$ cat config.mk
export PLATFORM = ihp-sg13g2
export DESIGN_NAME = bf_proc
export DESIGN_NICKNAME = d
export VERILOG_FILES = /design/src/rtl/bf_proc.sv
export SDC_FILE = /design/constraint.sdc
export NUM_CORES = 1
export LEC_CHECK = 0
export CAP_MARGIN = 20
export CELL_PAD_IN_SITES_DETAIL_PLACEMENT = 1
export CELL_PAD_IN_SITES_GLOBAL_PLACEMENT = 1
export CORE_MARGIN = 24
export CORE_UTILIZATION = 49
export CTS_CLUSTER_DIAMETER = 100
export DETAILED_ROUTE_END_ITERATION = 8
export DONT_BUFFER_PORTS = 1
export PLACE_DENSITY_LB_ADDON = 0.1
export SETUP_SLACK_MARGIN = 0.5
export SLEW_MARGIN = 20
export SYNTH_ARGS = -nofsm -noshare
export SYNTH_HDL_FRONTEND = slang
export SYNTH_SLANG_ARGS = --single-unit
export TNS_END_PERCENT = 20
$ cat constraint.sdc
create_clock -name clk -period 2.1 [get_ports clk]
set_input_delay 0.105 -clock clk [delete_from_list [all_inputs] [get_ports clk]]
set_output_delay 0.105 -clock clk [all_outputs]
set_load 0.01 [all_outputs]
$ cat src/rtl/bf_proc.sv
// Multi-cycle Brainfuck core: fetches opcodes from a synchronous ROM and works on a synchronous
// cell RAM. Define BF_CELL8_EN for 8-bit wrapping cells on '+'/'-' and 8-bit loop zero tests.
module bf_proc #(
  parameter int unsigned DATA_ADDR_WIDTH  = 16,
  parameter int unsigned DATA_VALUE_WIDTH = 32,
  parameter int unsigned PROG_ADDR_WIDTH  = 16,
  parameter int unsigned PROG_VALUE_WIDTH = 10
) (
  input  logic                        clk,
  input  logic                        reset,
  input  logic                        en,
  output logic [PROG_ADDR_WIDTH-1:0]  prog_addr,
  output logic                        prog_ren,
  input  logic [PROG_VALUE_WIDTH-1:0] prog_rval,
  output logic [DATA_ADDR_WIDTH-1:0]  data_addr,
  output logic                        data_ren,
  input  logic [DATA_VALUE_WIDTH-1:0] data_rval,
  output logic                        data_wen,
  output logic [DATA_VALUE_WIDTH-1:0] data_wval,
  output logic [7:0]                  stdout,
  output logic                        stdout_en
);

  typedef enum logic [2:0] {
    StFetch, StExec, StScanF, StScanB, StChkF, StChkB, StHalt
  } state_e;

  localparam logic [2:0] OpEnd   = 3'd0;
  localparam logic [2:0] OpRight = 3'd1;
  localparam logic [2:0] OpLeft  = 3'd2;
  localparam logic [2:0] OpInc   = 3'd3;
  localparam logic [2:0] OpDec   = 3'd4;
  localparam logic [2:0] OpOut   = 3'd5;
  localparam logic [2:0] OpOpen  = 3'd6;
  localparam logic [2:0] OpClose = 3'd7;

  localparam logic [PROG_ADDR_WIDTH-1:0]  PcOne   = 1;
  localparam logic [DATA_ADDR_WIDTH-1:0]  DpOne   = 1;
  localparam logic [DATA_VALUE_WIDTH-1:0] CellOne = 1;

  state_e                      state_q, state_d;
  logic [PROG_ADDR_WIDTH-1:0]  pc_q, pc_d;
  logic [DATA_ADDR_WIDTH-1:0]  dp_q, dp_d;
  logic [PROG_ADDR_WIDTH-1:0]  depth_q, depth_d;
  logic [7:0]                  stdout_q, stdout_d;
  logic                        stdout_en_q, stdout_en_d;

  logic [2:0]                  op;
  logic                        cell_zero;
  logic [DATA_VALUE_WIDTH-1:0] cell_inc, cell_dec;
  logic                        unused_prog_bits;

  assign op               = prog_rval[2:0];
  assign unused_prog_bits = ^prog_rval[PROG_VALUE_WIDTH-1:3];

`ifdef BF_CELL8_EN
  logic unused_cell_bits;
  assign unused_cell_bits = ^data_rval[DATA_VALUE_WIDTH-1:8];
  assign cell_zero = (data_rval[7:0] == 8'd0);
  assign cell_inc  = {{(DATA_VALUE_WIDTH-8){1'b0}}, data_rval[7:0] + 8'd1};
  assign cell_dec  = {{(DATA_VALUE_WIDTH-8){1'b0}}, data_rval[7:0] - 8'd1};
`else
  assign cell_zero = (data_rval == '0);
  assign cell_inc  = data_rval + CellOne;
  assign cell_dec  = data_rval - CellOne;
`endif

  // The output pulse register is not frozen by en, so it always drops after one cycle.
  always_ff @(posedge clk) begin
    if (reset) begin
      state_q     <= StFetch;
      pc_q        <= '0;
      dp_q        <= '0;
      depth_q     <= '0;
      stdout_q    <= '0;
      stdout_en_q <= 1'b0;
    end else begin
      stdout_en_q <= stdout_en_d;
      if (en) begin
        state_q  <= state_d;
        pc_q     <= pc_d;
        dp_q     <= dp_d;
        depth_q  <= depth_d;
        stdout_q <= stdout_d;
      end
    end
  end

  always_comb begin
    state_d     = state_q;
    pc_d        = pc_q;
    dp_d        = dp_q;
    depth_d     = depth_q;
    stdout_d    = stdout_q;
    stdout_en_d = 1'b0;
    unique case (state_q)
      StFetch: state_d = StExec;
      StExec: begin
        state_d = StFetch;
        pc_d    = pc_q + PcOne;
        case (op)
          OpEnd: begin
            state_d = StHalt;
            pc_d    = pc_q;
          end
          OpRight: dp_d = dp_q + DpOne;
          OpLeft:  dp_d = dp_q - DpOne;
          OpOut: begin
            stdout_d    = data_rval[7:0];
            stdout_en_d = en;
          end
          OpOpen: begin
            if (cell_zero) begin
              depth_d = PcOne;
              state_d = StScanF;
            end
          end
          OpClose: begin
            if (!cell_zero) begin
              depth_d = PcOne;
              pc_d    = pc_q - PcOne;
              state_d = StScanB;
            end
          end
          default: ;
        endcase
      end
      StScanF: state_d = StChkF;
      StScanB: state_d = StChkB;
      StChkF: begin
        pc_d    = pc_q + PcOne;
        state_d = StScanF;
        case (op)
          OpEnd: begin
            pc_d    = pc_q;
            state_d = StHalt;
          end
          OpOpen: depth_d = depth_q + PcOne;
          OpClose: begin
            depth_d = depth_q - PcOne;
            if (depth_q == PcOne) state_d = StFetch;
          end
          default: ;
        endcase
      end
      StChkB: begin
        if (op == OpClose) depth_d = depth_q + PcOne;
        else if (op == OpOpen) depth_d = depth_q - PcOne;
        if (op == OpOpen && depth_q == PcOne) begin
          pc_d    = pc_q + PcOne;
          state_d = StFetch;
        end else if (pc_q == '0) begin
          state_d = StHalt;
        end else begin
          pc_d    = pc_q - PcOne;
          state_d = StScanB;
        end
      end
      StHalt: ;
      default: state_d = StHalt;
    endcase
  end

  always_comb begin
    prog_ren  = 1'b0;
    data_ren  = 1'b0;
    data_wen  = 1'b0;
    data_wval = (op == OpDec) ? cell_dec : cell_inc;
    unique case (state_q)
      StFetch: begin
        prog_ren = en;
        data_ren = en;
      end
      StExec:           data_wen = en && (op == OpInc || op == OpDec);
      StScanF, StScanB: prog_ren = en;
      default: ;
    endcase
  end

  assign prog_addr = pc_q;
  assign data_addr = dp_q;
  assign stdout    = stdout_q;
  assign stdout_en = stdout_en_q;

endmodule

==> flow_summary.ini, run 1 <==
[timing]
finalSetupViolCount = 0
hold_viol = 12
drv_fanout = 2
maxSlewViolCount = 0
timing.hold.ws_ns = -0.0138
min_period_ns = 1.69
relSlewSlack_pct = 82.9
max_freq_mhz = 593
setup_tns_ns = 0
finClkSkew_ns = 0.00657
worstMarginPinSlew_ns = 0.428
grt_setup_unrepaired = true
fin_crit_sh_pct = 80.3

[logic_synthesis]
synth_cells = 787
ys_seq_area_share_pct = 28.6
netlist.area_leader.share_pct = 28.6
yosys-top-cells-area = dfrbpq_1 29%, nor2_1 6.0%, xnor2_1 5.7%
synth_cell_types = 37
postSynthAreaPerCell_sq_um = 13.0
yosysWarnings = 1
synth_top_area_cell = dfrbpq_1
synth_seq_cells = 60
syn_area_sq_um = 10300

[detailed_routing]
drt-total-wl_microns = 26600
ant_nets = 0
vias = 5878
post-route-drc-count = 0
metal3WireLength_microns = 11700
dr_wl_metal4_microns = 831
drtIter0Drc = 310
vias_per_cell = 6.75
detail_route.wl_per_cell_microns = 30.5
wl_metal2_microns = 14100
first_pass_iters = 4

[critical_path]
worstSetupStartpoint = depth_q[8]$_SDFFE_PP0P_
r2r_cells = 10
regToRegEndpoint = prog_addr[9]$_SDFFE_PP0P_
start_kind = flip-flop
crit_arrival_ns = 1.86
path_class = flip-flop to flip-flop
required_ns = 2.27
max_stage_delay_ns = 0.26
r2r_slack_ns = 0.41
slowest_stage = or4_1
setup.worst_path.end = prog_addr[9]$_SDFFE_PP0P_
critPathCaptureType = flip-flop
r2r-start = depth_q[8]$_SDFFE_PP0P_
crit_chain = or4_1 > nor2_2 > nand4_1 > buf_2 > buf_1 > a21oi_2 > buf_1 > nand4_1 > a21o_1 > a21oi_2
worstPathMaxFanout = 6

[power]
powerDensity_nw_per_um2 = 303
ir_drop_uv = 8540
p_leak_nw = 499

[floorplanning]
nWellTaps = 0
die_x_microns = 193
ios = 121
dieArea_sq_um = 37200
rows = 37
die_y_microns = 193
initial_utilization_pct = 50.8
coreArea_sq_um = 20200

[placement]
gp_congestion = 0.567
port_buffers = 0
place_hpwl_microns = 19500

[cells_and_area]
n_antenna_cell = 0
fill_cells = 1425
layout.nets = 914
synthToLayoutAreaGrowth_pct = 14.1
fin_util_pct = 58.0
drive_gt1_share_pct = 7.81
final_common_cell = nor2_1
layout_common_cells = 85 x nor2_1, 62 x nand2_1, 60 x tiehi

[clock_tree]
clk_pin_slew_ns = 0.03
clock_latency_ns = 0.29
htreeDepth = 4
cts_buffer_depth = 2
clockRootBuffer = buf_8
cts_tree = built
numCtsBuffers = 17
cts_num_sinks = 60

[outcome]
status = complete, but fails checks
violations = hold timing, fanout limit

[global_routing]
first_global_vias = 5941
grt_overflow = 0
grt_first_pass_wirelength_microns = 39900
antenna_found_initial = 0
globalRouteTotalUtil_pct = 9.27
grt_max_degree = 66

[run]
maxCapViolations = 0

[min_path]
hp-class = primary input to flip-flop
[state kept, by name, indices dropped and copies added, names as in the netlist]
register and count:
data_addr 16, stdout_en 1, depth_q 16, stdout 8, state_q 3, prog_addr 16
[cell type report]
class                   instances  area [sq um]  share of cell area (%)
clock buffers                  17           749                    6.40
clock inverters                 4          21.8                   0.186
inverters                      23           125                    1.07
multi-input cells             622          6500                    55.5
flip-flops and latches         60          2950                    25.2
tie cells                      60           435                    3.72
repair buffers                 85           933                    7.96
[synth_stat cells]
master	instances
and4_1	10
nand2b_1	15
nand3b_1	11
buf_1	46
xnor2_1	40
o21ai_1	40
tiehi	1
a221oi_1	5
or3_1	18
and3_1	11
a21oi_1	57
nor2_1	85
dfrbpq_1	60
mux2_1	15
nor3_2	3
nor4_1	24
nor2_2	2
or2_1	7
buf_16	1
and3_2	1
nand3_1	44
nor3_1	41
and2_1	15
buf_4	5
a22oi_1	18
nor4_2	4
buf_8	5
nor2b_1	14
nand2_1	63
or4_1	16
or2_2	1
a21o_1	12
inv_1	23
xor2_1	17
buf_2	24
nand4_1	30
a21oi_2	3
[power by group]
| group | total [mW] | internal, mW | switching (mW) |
|---|---|---|---|
| registers | 1.59 | 1.57 | 0.0208 |
| clock network | 1.59 | 1.14 | 0.442 |
| logic | 0.370 | 0.145 | 0.225 |
[cells by family (layout without fill, tap and decap cells)]
group	after synthesis	after routing	synth area share (%)
AND/OR/NAND/NOR	415	415	38.6
AO/OA/AOI/OAI	135	135	13.1
buffers and inverters	104	129	8.89
flip-flops	60	60	28.6
XOR/XNOR	57	57	8.06
multiplexers	15	15	2.65
other	1	60	0.0707
[critical path: cells and delay by family (launching register included)]
family | cells | cell delay [ns]
AND/OR/NAND/NOR | 4 | 0.65
buffers and inverters | 3 | 0.39
AO/OA/AOI/OAI | 3 | 0.34
flip-flops | 1 | 0.18
[through the flow]
step / cells / area [sq um] / total power, mW / worst slack, ns / hold slack [ns]
CTS: 844 / 11300 / 3.53 / 0.442 / -0.133
global route: 871 / 11700 / 3.67 / 0.260 / -0.0155
floorplan: 846 / 10700 / 1.90 / 0.501 / 0.243
detailed placement: 800 / 10200 / 1.91 / 0.219 / 0.191
global placement: 800 / 10200 / 1.90 / 0.301 / 0.192
finish: 871 / 11700 / 3.55 / 0.414 / -0.0138
[worst min path at each step]
| stage | endpoint | startpoint | depth (start not counted) | slack, ns |
|---|---|---|---|---|
| floorplan | state_q[1]$_SDFFE_PP0P_ | reset | 3 | 0.24 |
| global placement | data_addr[14]$_SDFFE_PP0P_ | reset | 1 | 0.19 |
| detailed placement | data_addr[14]$_SDFFE_PP0P_ | reset | 1 | 0.19 |
| CTS | data_addr[14]$_SDFFE_PP0P_ | reset | 1 | -0.13 |
| global route | prog_addr[8]$_SDFFE_PP0P_ | reset | 2 | -0.02 |
| finish | prog_addr[9]$_SDFFE_PP0P_ | reset | 2 | -0.01 |
[routing by layer]
layer   vias up  GRT usage, %  share of wire, %
Metal5        -             0                 0
Metal4        0        0.0362               3.1
Metal3      154          14.7                44
Metal2     2807          23.4                53
Metal1     2917             -                 -
[timing repair]
| action | 4_1_cts | 5_1_grt |
|---|---|---|
| pin swaps | 8 | 9 |
| setup endpoints to repair | 35 | 64 |
| setup buffers | 15 | 11 |
| resized for setup | 17 | 17 |
| hold endpoints to repair | 56 | 50 |
| hold buffers | 8 | 16 |
No activity file was read; power rests on OpenSTA's default activity.
==> run 2: changes to the inputs <==
==> constraint.sdc (replaced) <==
create_clock -name clk -period 1.7 [get_ports clk]
set_input_delay 0.085 -clock clk [delete_from_list [all_inputs] [get_ports clk]]
set_output_delay 0.085 -clock clk [all_outputs]
set_load 0.01 [all_outputs]
==> flow_summary.ini, run 2 (synthesis results as in run 1) <==
[placement]
port_buffers = 0
place_worst_setup_slack_ns = -0.0321
dp.cells = 842
gp_congestion = 0.575
place_hpwl_microns = 20400

[cells_and_area]
n_antenna_cell = 0
synthToLayoutAreaGrowth_pct = 28.0
fin_util_pct = 65.0
layout_common_cells = 77 x buf_1, 67 x nor2_1, 60 x tiehi
drive_gt1_share_pct = 21.8
final_common_cell = buf_1
final_cells = 947
layout.nets = 990

[timing]
worstMarginPinSlew_ns = 0.375
drv_fanout = 2
hold_viol = 2
finalSetupViolCount = 0
timing.hold.ws_ns = -0.0195
maxSlewViolCount = 0
fin_crit_sh_pct = 99.9
max_freq_mhz = 589
grt_setup_unrepaired = true
relSlewSlack_pct = 85.0
setup_ws_ns = 0.00220
setup_tns_ns = 0
finClkSkew_ns = 0.0137
min_period_ns = 1.70

[floorplanning]
ios = 121
rows = 37
coreArea_sq_um = 20200
dieArea_sq_um = 37200
die_y_microns = 193
initial_utilization_pct = 50.8
die_x_microns = 193
nWellTaps = 0

[critical_path]
regToRegEndpoint = prog_addr[4]$_SDFFE_PP0P_
path_class = flip-flop to flip-flop
required_ns = 1.87
r2r_slack_ns = 0.002
crit_chain = or3_1 > nor3_2 > nand4_1 > buf_2 > a22oi_1 > buf_4 > buf_8 > nand3_1 > a21o_1 > a21oi_1
slowest_stage = dfrbpq_2
r2r-start = depth_q[4]$_SDFFE_PP0P_
crit_arrival_ns = 1.87
setup.worst_path.end = prog_addr[4]$_SDFFE_PP0P_
worstSetupStartpoint = depth_q[4]$_SDFFE_PP0P_
start_kind = flip-flop
worstPathMaxFanout = 6
r2r_cells = 10
critPathCaptureType = flip-flop
max_stage_delay_ns = 0.20

[detailed_routing]
post-route-drc-count = 0
drt-total-wl_microns = 30500
vias_per_cell = 6.87
detail_route.wl_per_cell_microns = 32.2
first_pass_iters = 5
vias = 6508
drtIter0Drc = 509
ant_nets = 0

[clock_tree]
clockRootBuffer = buf_8
cts_buffer_depth = 2
numCtsBuffers = 17
clk_pin_slew_ns = 0.03
cts_tree = built
cts_num_sinks = 60
htreeDepth = 4
clock_latency_ns = 0.30

[global_routing]
grt_overflow = 0
globalRouteTotalUtil_pct = 9.92
grt_first_pass_wirelength_microns = 42500
grt_max_degree = 66
antenna_found_initial = 0
first_global_vias = 6235

[min_path]
hold_depth = 2
hp-class = primary input to flip-flop

[outcome]
status = complete, but fails checks
violations = hold timing, fanout limit

[power]
ir_drop_uv = 6110
p_leak_nw = 417
powerDensity_nw_per_um2 = 343

[run]
maxCapViolations = 0
-- run 2: cell count changes in the layout (fill, tap and decap cells not counted), sizes merged --
cell,previous run,this run
buf,79,157
dlygate4sd3,23,21
-- run 2: repair_timing --
item                       in CTS  in global routing
resized for setup              35                165
pin swaps                      26                168
cloned                          0                  0
setup endpoints to repair      88                 89
setup buffers                  42                 20
hold buffers                   13                  9
hold endpoints to repair       58                 51
-- run 2: worst max-delay path: cells and delay by family (launching register included) --
kind            cells  cell delay (ns)
buf+inv             3             0.40
simple gates        4             0.57
flops               1             0.20
compound gates      3             0.39
-- run 2: per-stage QoR --
stage / power (mW) / instance area, sq um
after floorplan: 2.35 / 10800
after global placement: 2.36 / 10500
after detailed placement: 2.38 / 10500
after CTS: 4.42 / 11900
after global routing: 4.64 / 13100
final: 4.51 / 13100
-- run 2: layout make-up --
type,instances,area (sq um)
clock inverters,4,21.8
clock buffers,17,749
fillers,1369,7070
multi-input cells,622,6950
repair buffers,161,1890
tie cells,60,435
flip-flops and latches,60,2960
inverters,23,127
-- run 2: power breakdown --
part	total [mW]	internal (mW)	switching (mW)
logic	0.583	0.236	0.347
clock network	1.96	1.41	0.549
registers	1.96	1.94	0.0173
total	4.51	3.59	0.913
-- run 2: worst min path at each step --
stage                            start                    endpoint  slack [ns]
after CTS                        reset   prog_addr[9]$_SDFFE_PP0P_       -0.16
final                     prog_rval[1]     state_q[2]$_SDFFE_PP0P_       -0.02
after global routing                en     state_q[1]$_SDFFE_PP0P_        0.02
after global placement           reset  data_addr[14]$_SDFFE_PP0P_        0.17
after floorplan                  reset     state_q[1]$_SDFFE_PP0P_        0.22
after detailed placement         reset   prog_addr[9]$_SDFFE_PP0P_        0.17
-- run 2: per-layer routing --
| layer | track usage [%] | wire length [microns] | part of all wire (%) | vias up |
|---|---|---|---|---|
| Metal1 | - | - | - | 3079 |
| Metal2 | 25.4 | 16400 | 54 | 3140 |
| Metal3 | 15.0 | 12600 | 41 | 287 |
| Metal4 | 0.471 | 1430 | 4.7 | 2 |
| Metal5 | 0 | 37 | 0.12 | - |
